File: config.mk
export PLATFORM = ihp-sg13g2
export DESIGN_NAME = mem_port_arbiter_flat
export DESIGN_NICKNAME = d
export VERILOG_FILES = /design/src/rtl/mem_port_arbiter_if.sv /design/src/rtl/mem_port_arbiter.sv /design/src/flat_wrapper.sv
export SDC_FILE = /design/constraint.sdc
export NUM_CORES = 1
export LEC_CHECK = 0
export BUFFER_PORTS_ARGS = -buffer_cell sg13g2_buf_1
export CORE_MARGIN = 20
export CORE_UTILIZATION = 51
export DETAILED_ROUTE_END_ITERATION = 8
export GPL_TIMING_DRIVEN = 1
export HOLD_SLACK_MARGIN = 0.02
export PLACE_DENSITY = 0.85
export SKIP_CTS_REPAIR_TIMING = 1
export SLEW_MARGIN = 20
export SYNTH_ARGS = -nofsm -noshare
export SYNTH_HDL_FRONTEND = slang
export SYNTH_SLANG_ARGS = --single-unit
File: constraint.sdc
create_clock -name clk -period 1.6 [get_ports clk]
set_input_delay 0.08 -clock clk [delete_from_list [all_inputs] [get_ports clk]]
set_output_delay 0.08 -clock clk [all_outputs]
set_load 0.01 [all_outputs]
File: src/rtl/mem_port_arbiter_if.sv
// Bundle of the fetch, data and memory-side signals around the shared-memory arbiter.
// The arbiter uses the slave view; the CPU/memory side uses the master view.
interface mem_port_arbiter_if #(
  parameter int WORD_SIZE = 16
);
  logic                 i_readM;
  logic [WORD_SIZE-1:0] i_address;
  logic [WORD_SIZE-1:0] i_rdata;
  logic                 i_ready;

  logic                 d_readM;
  logic                 d_writeM;
  logic [WORD_SIZE-1:0] d_address;
  logic [WORD_SIZE-1:0] d_wdata;
  logic [WORD_SIZE-1:0] d_rdata;
  logic                 d_ready;

  logic                 mem_readM;
  logic                 mem_writeM;
  logic [WORD_SIZE-1:0] mem_address;
  logic [WORD_SIZE-1:0] mem_wdata;
  logic [WORD_SIZE-1:0] mem_rdata;

  logic                 busy;
  logic [15:0]          num_conflicts;

  modport slave (
    input  i_readM, i_address,
    output i_rdata, i_ready,
    input  d_readM, d_writeM, d_address, d_wdata,
    output d_rdata, d_ready,
    output mem_readM, mem_writeM, mem_address, mem_wdata,
    input  mem_rdata,
    output busy, num_conflicts
  );

  modport master (
    output i_readM, i_address,
    input  i_rdata, i_ready,
    output d_readM, d_writeM, d_address, d_wdata,
    input  d_rdata, d_ready,
    input  mem_readM, mem_writeM, mem_address, mem_wdata,
    output mem_rdata,
    input  busy, num_conflicts
  );
endinterface

File: src/rtl/mem_port_arbiter.sv
// Shares one single-port memory between instruction fetch and data access.
// Fixed-latency IDLE/ACCESS/RESP FSM, data priority with a fetch anti-starvation limit.
module mem_port_arbiter #(
  parameter int WORD_SIZE    = 16,
  parameter int LATENCY      = 2,
  parameter int STARVE_LIMIT = 4
) (
  input  logic              clk,
  input  logic              reset_n,
  mem_port_arbiter_if.slave bus
);

  localparam logic [1:0] ST_IDLE   = 2'd0;
  localparam logic [1:0] ST_ACCESS = 2'd1;
  localparam logic [1:0] ST_RESP   = 2'd2;

  localparam int CNT_W = (LATENCY > 1) ? $clog2(LATENCY) : 1;
  localparam int SC_W  = (STARVE_LIMIT > 0) ? $clog2(STARVE_LIMIT + 1) : 1;

  localparam logic [CNT_W-1:0] CNT_LOAD   = CNT_W'(LATENCY - 1);
  localparam logic [SC_W-1:0]  STARVE_MAX = SC_W'(STARVE_LIMIT);

  logic [1:0]       state;
  logic [CNT_W-1:0] cnt;
  logic [SC_W-1:0]  starve_cnt;
  logic             win_d;
  logic             op_write;

  logic d_req;
  logic grant_i;
  logic grant_d;
  logic conflict;

  // Fetch only beats a pending data request once it has been passed over STARVE_LIMIT times.
  always_comb begin
    d_req    = bus.d_readM | bus.d_writeM;
    grant_i  = bus.i_readM && (!d_req || (starve_cnt == STARVE_MAX));
    grant_d  = d_req && !grant_i;
    conflict = bus.i_readM && d_req;
  end

  assign bus.busy = (state != ST_IDLE);

  always_ff @(posedge clk or negedge reset_n) begin
    if (!reset_n) begin
      state             <= ST_IDLE;
      cnt               <= '0;
      starve_cnt        <= '0;
      win_d             <= 1'b0;
      op_write          <= 1'b0;
      bus.mem_readM     <= 1'b0;
      bus.mem_writeM    <= 1'b0;
      bus.mem_address   <= '0;
      bus.mem_wdata     <= '0;
      bus.i_rdata       <= '0;
      bus.d_rdata       <= '0;
      bus.i_ready       <= 1'b0;
      bus.d_ready       <= 1'b0;
      bus.num_conflicts <= '0;
    end else begin
      case (state)
        ST_IDLE: begin
          if (grant_i || grant_d) begin
            state           <= ST_ACCESS;
            cnt             <= CNT_LOAD;
            win_d           <= grant_d;
            // A simultaneous read+write on the data side is a write.
            op_write        <= grant_d && bus.d_writeM;
            bus.mem_readM   <= !(grant_d && bus.d_writeM);
            bus.mem_writeM  <= grant_d && bus.d_writeM;
            bus.mem_address <= grant_d ? bus.d_address : bus.i_address;
            bus.mem_wdata   <= grant_d ? bus.d_wdata : '0;
          end

          if (grant_i || !bus.i_readM) begin
            starve_cnt <= '0;
          end else if (grant_d) begin
            starve_cnt <= starve_cnt + 1'b1;
          end

          if (conflict && (bus.num_conflicts != 16'hFFFF)) begin
            bus.num_conflicts <= bus.num_conflicts + 16'd1;
          end
        end

        ST_ACCESS: begin
          if (cnt == '0) begin
            state          <= ST_RESP;
            bus.mem_readM  <= 1'b0;
            bus.mem_writeM <= 1'b0;
            if (!op_write) begin
              if (win_d) begin
                bus.d_rdata <= bus.mem_rdata;
              end else begin
                bus.i_rdata <= bus.mem_rdata;
              end
            end
            bus.d_ready <= win_d;
            bus.i_ready <= !win_d;
          end else begin
            cnt <= cnt - 1'b1;
          end
        end

        ST_RESP: begin
          state       <= ST_IDLE;
          bus.i_ready <= 1'b0;
          bus.d_ready <= 1'b0;
        end

        default: begin
          state          <= ST_IDLE;
          bus.mem_readM  <= 1'b0;
          bus.mem_writeM <= 1'b0;
          bus.i_ready    <= 1'b0;
          bus.d_ready    <= 1'b0;
        end
      endcase
    end
  end

endmodule

File: src/flat_wrapper.sv
// flat-port wrapper written by rule: the top's interface ports become plain ports
module mem_port_arbiter_flat 
#(
  parameter int WORD_SIZE    = 16,
  parameter int LATENCY      = 2,
  parameter int STARVE_LIMIT = 4
)
  (clk, reset_n, bus_i_readM, bus_i_address, bus_i_rdata, bus_i_ready, bus_d_readM, bus_d_writeM, bus_d_address, bus_d_wdata, bus_d_rdata, bus_d_ready, bus_mem_readM, bus_mem_writeM, bus_mem_address, bus_mem_wdata, bus_mem_rdata, bus_busy, bus_num_conflicts);
  mem_port_arbiter_if #(.WORD_SIZE(WORD_SIZE)) bus_i ();
  input  logic clk;
  input  logic reset_n;
  input wire logic [$bits(bus_i.i_readM)-1:0] bus_i_readM;
  input wire logic [$bits(bus_i.i_address)-1:0] bus_i_address;
  output wire logic [$bits(bus_i.i_rdata)-1:0] bus_i_rdata;
  output wire logic [$bits(bus_i.i_ready)-1:0] bus_i_ready;
  input wire logic [$bits(bus_i.d_readM)-1:0] bus_d_readM;
  input wire logic [$bits(bus_i.d_writeM)-1:0] bus_d_writeM;
  input wire logic [$bits(bus_i.d_address)-1:0] bus_d_address;
  input wire logic [$bits(bus_i.d_wdata)-1:0] bus_d_wdata;
  output wire logic [$bits(bus_i.d_rdata)-1:0] bus_d_rdata;
  output wire logic [$bits(bus_i.d_ready)-1:0] bus_d_ready;
  output wire logic [$bits(bus_i.mem_readM)-1:0] bus_mem_readM;
  output wire logic [$bits(bus_i.mem_writeM)-1:0] bus_mem_writeM;
  output wire logic [$bits(bus_i.mem_address)-1:0] bus_mem_address;
  output wire logic [$bits(bus_i.mem_wdata)-1:0] bus_mem_wdata;
  input wire logic [$bits(bus_i.mem_rdata)-1:0] bus_mem_rdata;
  output wire logic [$bits(bus_i.busy)-1:0] bus_busy;
  output wire logic [$bits(bus_i.num_conflicts)-1:0] bus_num_conflicts;
  assign bus_i.i_readM = bus_i_readM;
  assign bus_i.i_address = bus_i_address;
  assign bus_i_rdata = bus_i.i_rdata;
  assign bus_i_ready = bus_i.i_ready;
  assign bus_i.d_readM = bus_d_readM;
  assign bus_i.d_writeM = bus_d_writeM;
  assign bus_i.d_address = bus_d_address;
  assign bus_i.d_wdata = bus_d_wdata;
  assign bus_d_rdata = bus_i.d_rdata;
  assign bus_d_ready = bus_i.d_ready;
  assign bus_mem_readM = bus_i.mem_readM;
  assign bus_mem_writeM = bus_i.mem_writeM;
  assign bus_mem_address = bus_i.mem_address;
  assign bus_mem_wdata = bus_i.mem_wdata;
  assign bus_i.mem_rdata = bus_mem_rdata;
  assign bus_busy = bus_i.busy;
  assign bus_num_conflicts = bus_i.num_conflicts;
  mem_port_arbiter #(.WORD_SIZE(WORD_SIZE), .LATENCY(LATENCY), .STARVE_LIMIT(STARVE_LIMIT)) u_core (.clk(clk), .reset_n(reset_n), .bus(bus_i));
endmodule
==> results of run 1 <==
## cells in the final DEF, fill, tap and decap left out, drive strengths merged
cell type	count
a21o	2
a21oi	15
a22oi	3
and2	4
and3	4
buf	208
dfrbpq	92
dlygate4sd3	50
inv	13
mux2	68
nand2	42
nand2b	5
nand3	5
nand4	6
nor2	14
nor2b	5
nor3	3
nor4	6
o21ai	22
or2	2
or3	3
xnor2	6
xor2	1
## final timing paths
path / endpoint / slack [ps] / cells after the start
setup / recovery: u_core.bus.mem_address[2] / 100 / 6
hold / removal: u_core.bus.mem_address[9] / 30 / 3
setup reg to reg: u_core.bus.mem_address[2] / 100 / 6
hold reg to reg: u_core.bus.mem_wdata[13] / 290 / 2
max in group asynchronous: u_core.starve_cnt[1] / 730 / 4
min in group asynchronous: u_core.bus.i_rdata[6] / 390 / 2
## final cells by class
class | instances | share of cell area
timing repair buffer | 241 | 0.225
multi-input combinational | 216 | 0.268
inverter | 9 | 0.00500
clock inverter | 4 | 0.00222
sequential | 92 | 0.460
clock buffer | 17 | 0.0400
## worst max-delay path: cells and delay by family (launching register included)
kind,cells,cell delay [ps]
AO/OA/AOI/OAI,1,150
buffers and inverters,2,600
flip-flops,1,210
multiplexers,2,320
AND/OR/NAND/NOR,1,110
## cells by family (layout without fill, tap and decap cells)
| kind of cell | Yosys count | count (layout) | synth area share |
|---|---|---|---|
| simple gates | 99 | 99 | 0.122 |
| compound gates | 42 | 42 | 0.0536 |
| flops | 92 | 92 | 0.613 |
| buf+inv | 25 | 271 | 0.0294 |
| mux | 68 | 68 | 0.168 |
| xor+xnor | 7 | 7 | 0.0138 |
## per-stage QoR
stage	worst slack, ps	util	total power (W)	std cells
after floorplan	481	-	0.00601	333
after global placement	432	0.612	0.00680	508
after detailed placement	345	0.612	0.00691	508
after CTS	347	0.642	0.00823	529
after global routing	0.873	0.700	0.00866	579
final	103	0.700	0.00825	579
## routing by layer
| metal | GRT usage | vias up | routed length, microns |
|---|---|---|---|
| Metal1 | - | 1725 | - |
| Metal4 | 0.00159 | 0 | 666 |
| Metal3 | 0.116 | 87 | 6240 |
| Metal5 | 0 | - | 0 |
| Metal2 | 0.215 | 1573 | 9390 |
## power by group
part / internal, W / switching (W)
Sequential: 0.00444 / 0.000368
Clock: 0.000761 / 0.000547
Combinational: 0.00106 / 0.00107
## registers in the layout, indices dropped and copies added (netlist names)
signal and cells:
u_core.state 2, u_core.op_write 1, u_core.bus.i_rdata 16, u_core.bus.mem_writeM 1, u_core.bus.i_ready 1, u_core.win_d 1, u_core.bus.d_ready 1, u_core.bus.mem_readM 1
u_core.bus.mem_address 16, u_core.starve_cnt 3, u_core.cnt 1, u_core.bus.d_rdata 16, u_core.bus.num_conflicts 16, u_core.bus.mem_wdata 16
==> results.cfg, run 1 <==
[logic_synthesis]
synth_nets = 402
synth_area_sq_mm = 0.00735
avgSynthCellArea_sq_um = 22.1
netlist.top_cell.by_area = dfrbpq_1
synth_top_area_frac = 0.613
synth-seq-cells = 92
ys.flop_type = dfrbpq_1
synth.most_common_cell = dfrbpq_1
yosys-top-cells-area = dfrbpq_1 61%, mux2_1 17%, nand2_1 4.1%
synthCells = 333
yosysUniqueCellTypes = 29
yosys_warnings = 1
ys_top_cells_by_count = 92 x dfrbpq_1, 68 x mux2_1, 42 x nand2_1
ys_seq_area_frac = 0.613

[global_route]
grt_max_degree = 17
grt_usage = 0.0800
overflow = 0
grt_pass1_wl_microns = 23200
antenna_found_initial = 0
grt_pass1_vias = 3254

[run]
maxCapViolCount = 0

[clocking]
cts-root-buf = buf_4
cts_inserted_buffers = 17
cts.sinks = 92
cts_max_level = 4
clk_pin_slew_ps = 40
clock_latency_ps = 340
ctsLongestPathBuffers = 2
cts_tree = done

[placed_design]
numPortBuffers = 153
place.gp.congestion = 0.555
dp.final_hpwl_microns = 12300
postPlaceCellArea_sq_mm = 0.00857

[timing]
period_share = 0.936
setup-tns-final_ps = 0
setup_viol = 0
tightest_slew_ps = 426
hold_viol_final = 0
final_max_slew_viol_count = 0
grt_setup_unrepaired = no
relSlewSlack = 0.830
max_clock_freq_mhz = 668
fin_crit_ps = 1500
drv_fanout = 1
whs_ps = 32.6
clock-skew-final_ps = 4.11

[finish]
multi_input_area_sq_mm = 0.00263
drive_gt1_frac = 0.0449
nNetsFinal = 646
fin_area_sq_mm = 0.00980
nFillCells = 569
num_antenna_cells = 0
syn2layout_area_growth_pct = 33.4
seqCellArea_sq_mm = 0.00451

[floorplan]
fp.coreArea_sq_mm = 0.0140
taps = 0
start_util = 0.525
die_h_microns = 160
fp.dieW_microns = 160
rows = 31
pin_count = 154
dieArea_sq_mm = 0.0256

[setup_path]
critical_path_arrival_ps = 1720
endpoint_kind = register
r2r-start = u_core.starve_cnt[2]
crit_type = register to register
worstSetupStartpoint = u_core.starve_cnt[2]
critPathMaxStageDelay_ps = 390
worst_path_max_delay_cell = dlygate4sd3_1
crit_required_ps = 1820
cp_cell_sequence = nor2b_1 > a22oi_1 > buf_1 > mux2_1 > dlygate4sd3_1 > mux2_1
path_max_fanout = 6
start_kind = register
cpMostUsedCell = mux2_1

[route]
postRouteAntennaNets = 0
dr.pass1.iters = 4
num_vias = 3385
wl_per_cell_microns = 28.1
wl_microns = 16300
viasPerCell = 5.85
drc = 0
drtIter0Drc = 189

[hold_path]
holdCritStartpoint = bus_d_address[9]
holdCritPathClass = input pin to register

[power_and_ir_drop]
ir_worst_vdd_v = 0.00996
powerDensity_mw_per_mm2 = 841
p_leak_nw = 348

[outcome]
violations = max-fanout violations
outcome = finished, violations left
No activity file was read; power rests on OpenSTA's default activity.
==> run 2, diff against run 1 <==
--- a/config.mk
+++ b/config.mk
@@ -7,11 +7,11 @@
 export LEC_CHECK = 0
 export BUFFER_PORTS_ARGS = -buffer_cell sg13g2_buf_1
 export CORE_MARGIN = 20
-export CORE_UTILIZATION = 51
+export CORE_UTILIZATION = 55
 export DETAILED_ROUTE_END_ITERATION = 8
 export GPL_TIMING_DRIVEN = 1
 export HOLD_SLACK_MARGIN = 0.02
-export PLACE_DENSITY = 0.85
+export PLACE_DENSITY = 0.88
 export SKIP_CTS_REPAIR_TIMING = 1
 export SLEW_MARGIN = 20
 export SYNTH_ARGS = -nofsm -noshare
==> constraint.sdc (replaced) <==
create_clock -name clk -period 1.8 [get_ports clk]
set_input_delay 0.09 -clock clk [delete_from_list [all_inputs] [get_ports clk]]
set_output_delay 0.09 -clock clk [all_outputs]
set_load 0.01 [all_outputs]
==> results.cfg, run 2 (synthesis gave the netlist of run 1 again) <==
[timing]
tightest_slew_ps = 426
setup_viol = 0
grt_setup_unrepaired = no
final_max_slew_viol_count = 0
setup-tns-final_ps = 0
max_clock_freq_mhz = 693
fin_crit_ps = 1440
clock-skew-final_ps = 4.08
fin_ws_ps = 357
relSlewSlack = 0.830
period_share = 0.802
drv_fanout = 1
hold_viol_final = 0

[route]
postRouteAntennaNets = 0
metal4_length_microns = 754
viasPerCell = 5.96
metal3_length_microns = 6980
num_vias = 3385
drtIter0Drc = 222
dr.pass1.iters = 4
drt-metal2-wl_microns = 8880
wl_per_cell_microns = 29.3
drc = 0
wl_microns = 16600

[global_route]
grt_usage = 0.0863
antenna_found_initial = 0
grt_pass1_vias = 3321
grt_pass1_wl_microns = 23100
overflow = 0
grt_max_degree = 17

[setup_path]
critical_path_arrival_ps = 1640
endpoint_kind = register
path_max_fanout = 8
cp_cell_sequence = nor2b_1 > a22oi_1 > buf_1 > buf_1 > nand2_1 > o21ai_1
critPathMaxStageDelay_ps = 340
crit_required_ps = 2000
start_kind = register
crit_type = register to register
path_delay_family = compound AO/OA/AOI/OAI gates
worst_path_max_delay_cell = a22oi_1
cpMostUsedCell = buf_1
cp_num_buf_inv = 2

[finish]
drive_gt1_frac = 0.0475
syn2layout_area_growth_pct = 30.8
final_common_cell = buf_1
num_antenna_cells = 0
layout_common_cells = 189 x buf_1, 92 x dfrbpq_1, 68 x mux2_1
nFillCells = 469
nNetsFinal = 635

[floorplan]
start_util = 0.582
fp.dieW_microns = 156
rows = 29
dieArea_sq_mm = 0.0242
die_h_microns = 156
taps = 0
fp.coreArea_sq_mm = 0.0126
pin_count = 154

[power_and_ir_drop]
combPwrFrac = 0.259
swShare = 0.243
p_leak_nw = 271
p_sw_w = 0.00178
p_clk_frac = 0.158
ir_worst_vdd_v = 0.0113
powerDensity_mw_per_mm2 = 763
seqPwrFrac = 0.584
intPower_w = 0.00556

[hold_path]
holdCritPathClass = input pin to register

[clocking]
clock_latency_ps = 330
cts-root-buf = buf_4
ctsLongestPathBuffers = 2
cts_tree = done
cts_max_level = 4
cts_inserted_buffers = 17
cts.sinks = 92
clk_pin_slew_ps = 40

[placed_design]
numPortBuffers = 153
place.gp.congestion = 0.594
dp.final_hpwl_microns = 12200
place_ws_ps = 360

[run]
maxCapViolCount = 0

[outcome]
outcome = finished, violations left
violations = max-fanout violations
==> run 2: changes by cell type in the layout (fill, tap and decap cells not counted) <==
| cell | delta |
|---|---|
| buf_2 | +1 |
| dlygate4sd3_1 | -12 |
==> run 2: worst paths after layout <==
kind	startpoint	to	slack [ps]	depth (start not counted)
min in group asynchronous	reset_n	u_core.bus.num_conflicts[6]	240	2
max in group asynchronous	reset_n	u_core.cnt	1220	3
setup reg to reg	u_core.starve_cnt[2]	u_core.bus.mem_wdata[13]	360	6
hold reg to reg	u_core.bus.mem_wdata[1]	u_core.bus.mem_wdata[1]	280	2
setup / recovery	u_core.starve_cnt[2]	u_core.bus.mem_wdata[13]	360	6
hold / removal	bus_d_address[3]	u_core.bus.mem_address[3]	40	3
==> run 2: power by group through the flow <==
stage	Combinational [W]	Clock, W	Sequential [W]
4_1_cts	0.00186	0.00118	0.00428
6_report	0.00190	0.00116	0.00428
5_1_grt	0.00209	0.00126	0.00435
3_5_place_dp	0.00185	0	0.00430
3_3_place_gp	0.00179	0	0.00426
2_1_floorplan	0.000953	0	0.00439
==> run 2: tightest hold or removal path, cell delays in order <==
cell	delay, ps
buf_1	50
mux2_1	90
mux2_1	90
==> run 2: metal layers <==
layer	track usage	vias up	part of all wire
Metal1	-	1704	-
Metal2	0.223	1561	0.53
Metal3	0.133	118	0.42
Metal4	0	2	0.045
Metal5	0	-	0.0011
==> run 2: area by class of cell <==
class,instances,area [sq um],share of cell area
inverter,9,49.0,0.00509
clock inverter,4,21.8,0.00226
clock buffer,17,392,0.0408
sequential,92,4510,0.469
timing repair buffer,230,2020,0.210
multi-input combinational,216,2630,0.273
==> run 2: metrics by stage <==
step | instance area, sq um | total power (W) | hold WS (ps) | cells | utilization
floorplan | 7350 | 0.00534 | 187 | 333 | -
detailed placement | 8580 | 0.00615 | 261 | 509 | 0.680
CTS | 9000 | 0.00733 | -97.6 | 530 | 0.712
global route | 9620 | 0.00770 | 20.1 | 568 | 0.761
finish | 9620 | 0.00733 | 41.1 | 568 | 0.761
global placement | 8580 | 0.00605 | 256 | 509 | 0.680
==> run 3, diff against run 2 <==
--- a/config.mk
+++ b/config.mk
@@ -5,13 +5,14 @@
 export SDC_FILE = /design/constraint.sdc
 export NUM_CORES = 1
 export LEC_CHECK = 0
+export ABC_AREA = 1
 export BUFFER_PORTS_ARGS = -buffer_cell sg13g2_buf_1
 export CORE_MARGIN = 20
-export CORE_UTILIZATION = 55
+export CORE_UTILIZATION = 46
 export DETAILED_ROUTE_END_ITERATION = 8
 export GPL_TIMING_DRIVEN = 1
 export HOLD_SLACK_MARGIN = 0.02
-export PLACE_DENSITY = 0.88
+export PLACE_DENSITY = 0.78
 export SKIP_CTS_REPAIR_TIMING = 1
 export SLEW_MARGIN = 20
 export SYNTH_ARGS = -nofsm -noshare
==> constraint.sdc (replaced) <==
create_clock -name clk -period 1.3 [get_ports clk]
set_input_delay 0.065 -clock clk [delete_from_list [all_inputs] [get_ports clk]]
set_output_delay 0.065 -clock clk [all_outputs]
set_load 0.01 [all_outputs]
==> results.cfg, run 3 <==
[finish]
nNetsFinal = 809
layout_common_cells = 213 x buf_1, 94 x nand2_1, 89 x dfrbpq_1
final_cells = 753
syn2layout_area_growth_pct = 43.6
drive_gt1_frac = 0.0930
final_common_cell = buf_1
num_antenna_cells = 0

[logic_synthesis]
yosys_warnings = 1
ys_top_cells_by_count = 103 x nand2_1, 92 x dfrbpq_1, 73 x inv_1
yosysUniqueCellTypes = 21
ys_seq_area_frac = 0.612
avgSynthCellArea_sq_um = 16.4
netlist.top_cell.by_area = dfrbpq_1
synthCells = 449
yosys-top-cells-area = dfrbpq_1 61%, nand2_1 10%, o21ai_1 6.4%
synth_area_sq_mm = 0.00736
synth_nets = 518
synth_top_area_frac = 0.612
synth-seq-cells = 92
ys.flop_type = dfrbpq_1
synth.most_common_cell = nand2_1

[power_and_ir_drop]
powerDensity_mw_per_mm2 = 1000
ir_worst_vdd_v = 0.0166
seqPwrFrac = 0.554
p_clk_frac = 0.166
combPwrFrac = 0.280
intPower_w = 0.00775
p_sw_w = 0.00287
finalPower_w = 0.0106
swShare = 0.270
p_leak_nw = 369

[timing]
tightest_slew_ps = 260
hold_viol_final = 0
period_share = 1.11
clock-skew-final_ps = 7.02
final_max_slew_viol_count = 0
whs_ps = 27.5
drv_fanout = 1
setup_viol = 16
relSlewSlack = 0.896
max_clock_freq_mhz = 694
fin_ws_ps = -142
fin_crit_ps = 1440
grt_setup_unrepaired = yes

[floorplan]
fp.dieW_microns = 166
taps = 0
die_h_microns = 166
rows = 32
start_util = 0.482
dieArea_sq_mm = 0.0277
fp.coreArea_sq_mm = 0.0153
pin_count = 154

[clocking]
cts_tree = done
clk_pin_slew_ps = 40
cts_max_level = 4
cts_inserted_buffers = 17
ctsLongestPathBuffers = 2
cts-root-buf = buf_4
clock_latency_ps = 340
cts.sinks = 92

[route]
drtIter0Drc = 262
viasPerCell = 5.49
postRouteAntennaNets = 0
wl_per_cell_microns = 24.6
wl_microns = 18600
dr.pass1.iters = 4
num_vias = 4134
drc = 0

[global_route]
grt_pass1_vias = 3784
grt_max_degree = 17
antenna_found_initial = 0
overflow = 0
grt_pass1_wl_microns = 25600
grt_usage = 0.0807

[placed_design]
dp.cells = 653
place.gp.congestion = 0.601
dp.final_hpwl_microns = 13400
numPortBuffers = 153

[setup_path]
r2r-start = u_core.bus.num_conflicts[3]
crit_required_ps = 1520
worstSetupStartpoint = u_core.bus.num_conflicts[3]
worst_path_max_delay_cell = dfrbpq_1
critical_path_arrival_ps = 1660
path_max_fanout = 6
critPathMaxStageDelay_ps = 180
crit_type = register to register
start_kind = register
ff2ff_path_depth = 12
endpoint_kind = register
cp_cell_sequence = inv_1 > nor3_2 > nand4_1 > nor3_2 > nand4_1 > nor3_2 > nand3_1 > buf_4 > buf_8 > nand2_2 > nand2_2 > nand2_2

[hold_path]
holdCritStartpoint = bus_i_readM
holdCritPathClass = input pin to register
hold_depth = 5

[outcome]
violations = max-fanout violations, negative setup slack
outcome = finished, violations left

[run]
maxCapViolCount = 0
run 3: cell count changes after synthesis, moves of 13 or more:
cell	before	now
inv_1	9	73
mux2_1	68	1
a22oi_1	3	16
nand3_1	5	18
o21ai_1	22	52
nand2_1	42	103
run 3: worst max-delay path, delay by kind of cell (launching register included):
kind          cells  cell delay (ps)
buf+inv           3              260
flops             1              180
simple gates      9              890
run 3: per-layer routing:
metal	track usage	wire [microns]
Metal5	0	0
Metal2	0.211	9890
Metal4	0.000809	1270
Metal3	0.121	7400
run 3: metrics by stage:
step            util  TNS (ps)  area, sq um  setup slack (ps)
4_1_cts        0.617     -2250         9420              -164
5_1_grt        0.692     -4590        10600              -315
6_report       0.692     -1960        10600              -142
3_5_place_dp   0.584     -2000         8930              -149
3_3_place_gp   0.584      -397         8930             -39.1
2_1_floorplan      -     -2700         7360              -206
run 3: logic make-up (layout without fill, tap and decap cells):
kind of cell | after synthesis | in the layout | share of synthesized area
flops | 92 | 92 | 0.612
buf+inv | 91 | 395 | 0.0737
xor+xnor | 7 | 7 | 0.0138
simple gates | 167 | 167 | 0.181
mux | 1 | 1 | 0.00247
compound gates | 91 | 91 | 0.117
run 3: worst paths after layout:
kind / to / slack (ps)
max in group asynchronous: u_core.bus.mem_wdata[5] / 800
min: u_core.starve_cnt[2] / 30
min reg2reg: u_core.bus.d_rdata[10] / 290
max: u_core.bus.num_conflicts[9] / -140
max reg2reg: u_core.bus.num_conflicts[9] / -140
min in group asynchronous: u_core.bus.i_rdata[6] / 120
run 3: power by group through the flow:
stage          Sequential [W]  Combinational, W  Clock, W
6_report              0.00588           0.00297   0.00176
3_3_place_gp          0.00586           0.00271         0
3_5_place_dp          0.00591           0.00281         0
4_1_cts               0.00587           0.00282   0.00180
5_1_grt               0.00597           0.00334   0.00190
2_1_floorplan         0.00607           0.00127         0
run 3: layout make-up:
class | count | area [sq um]
clock buffer | 28 | 472
clock inverter | 4 | 21.8
fill | 716 | 4700
inverter | 73 | 399
multi-input combinational | 266 | 2360
sequential | 92 | 4510
timing repair buffer | 290 | 2800
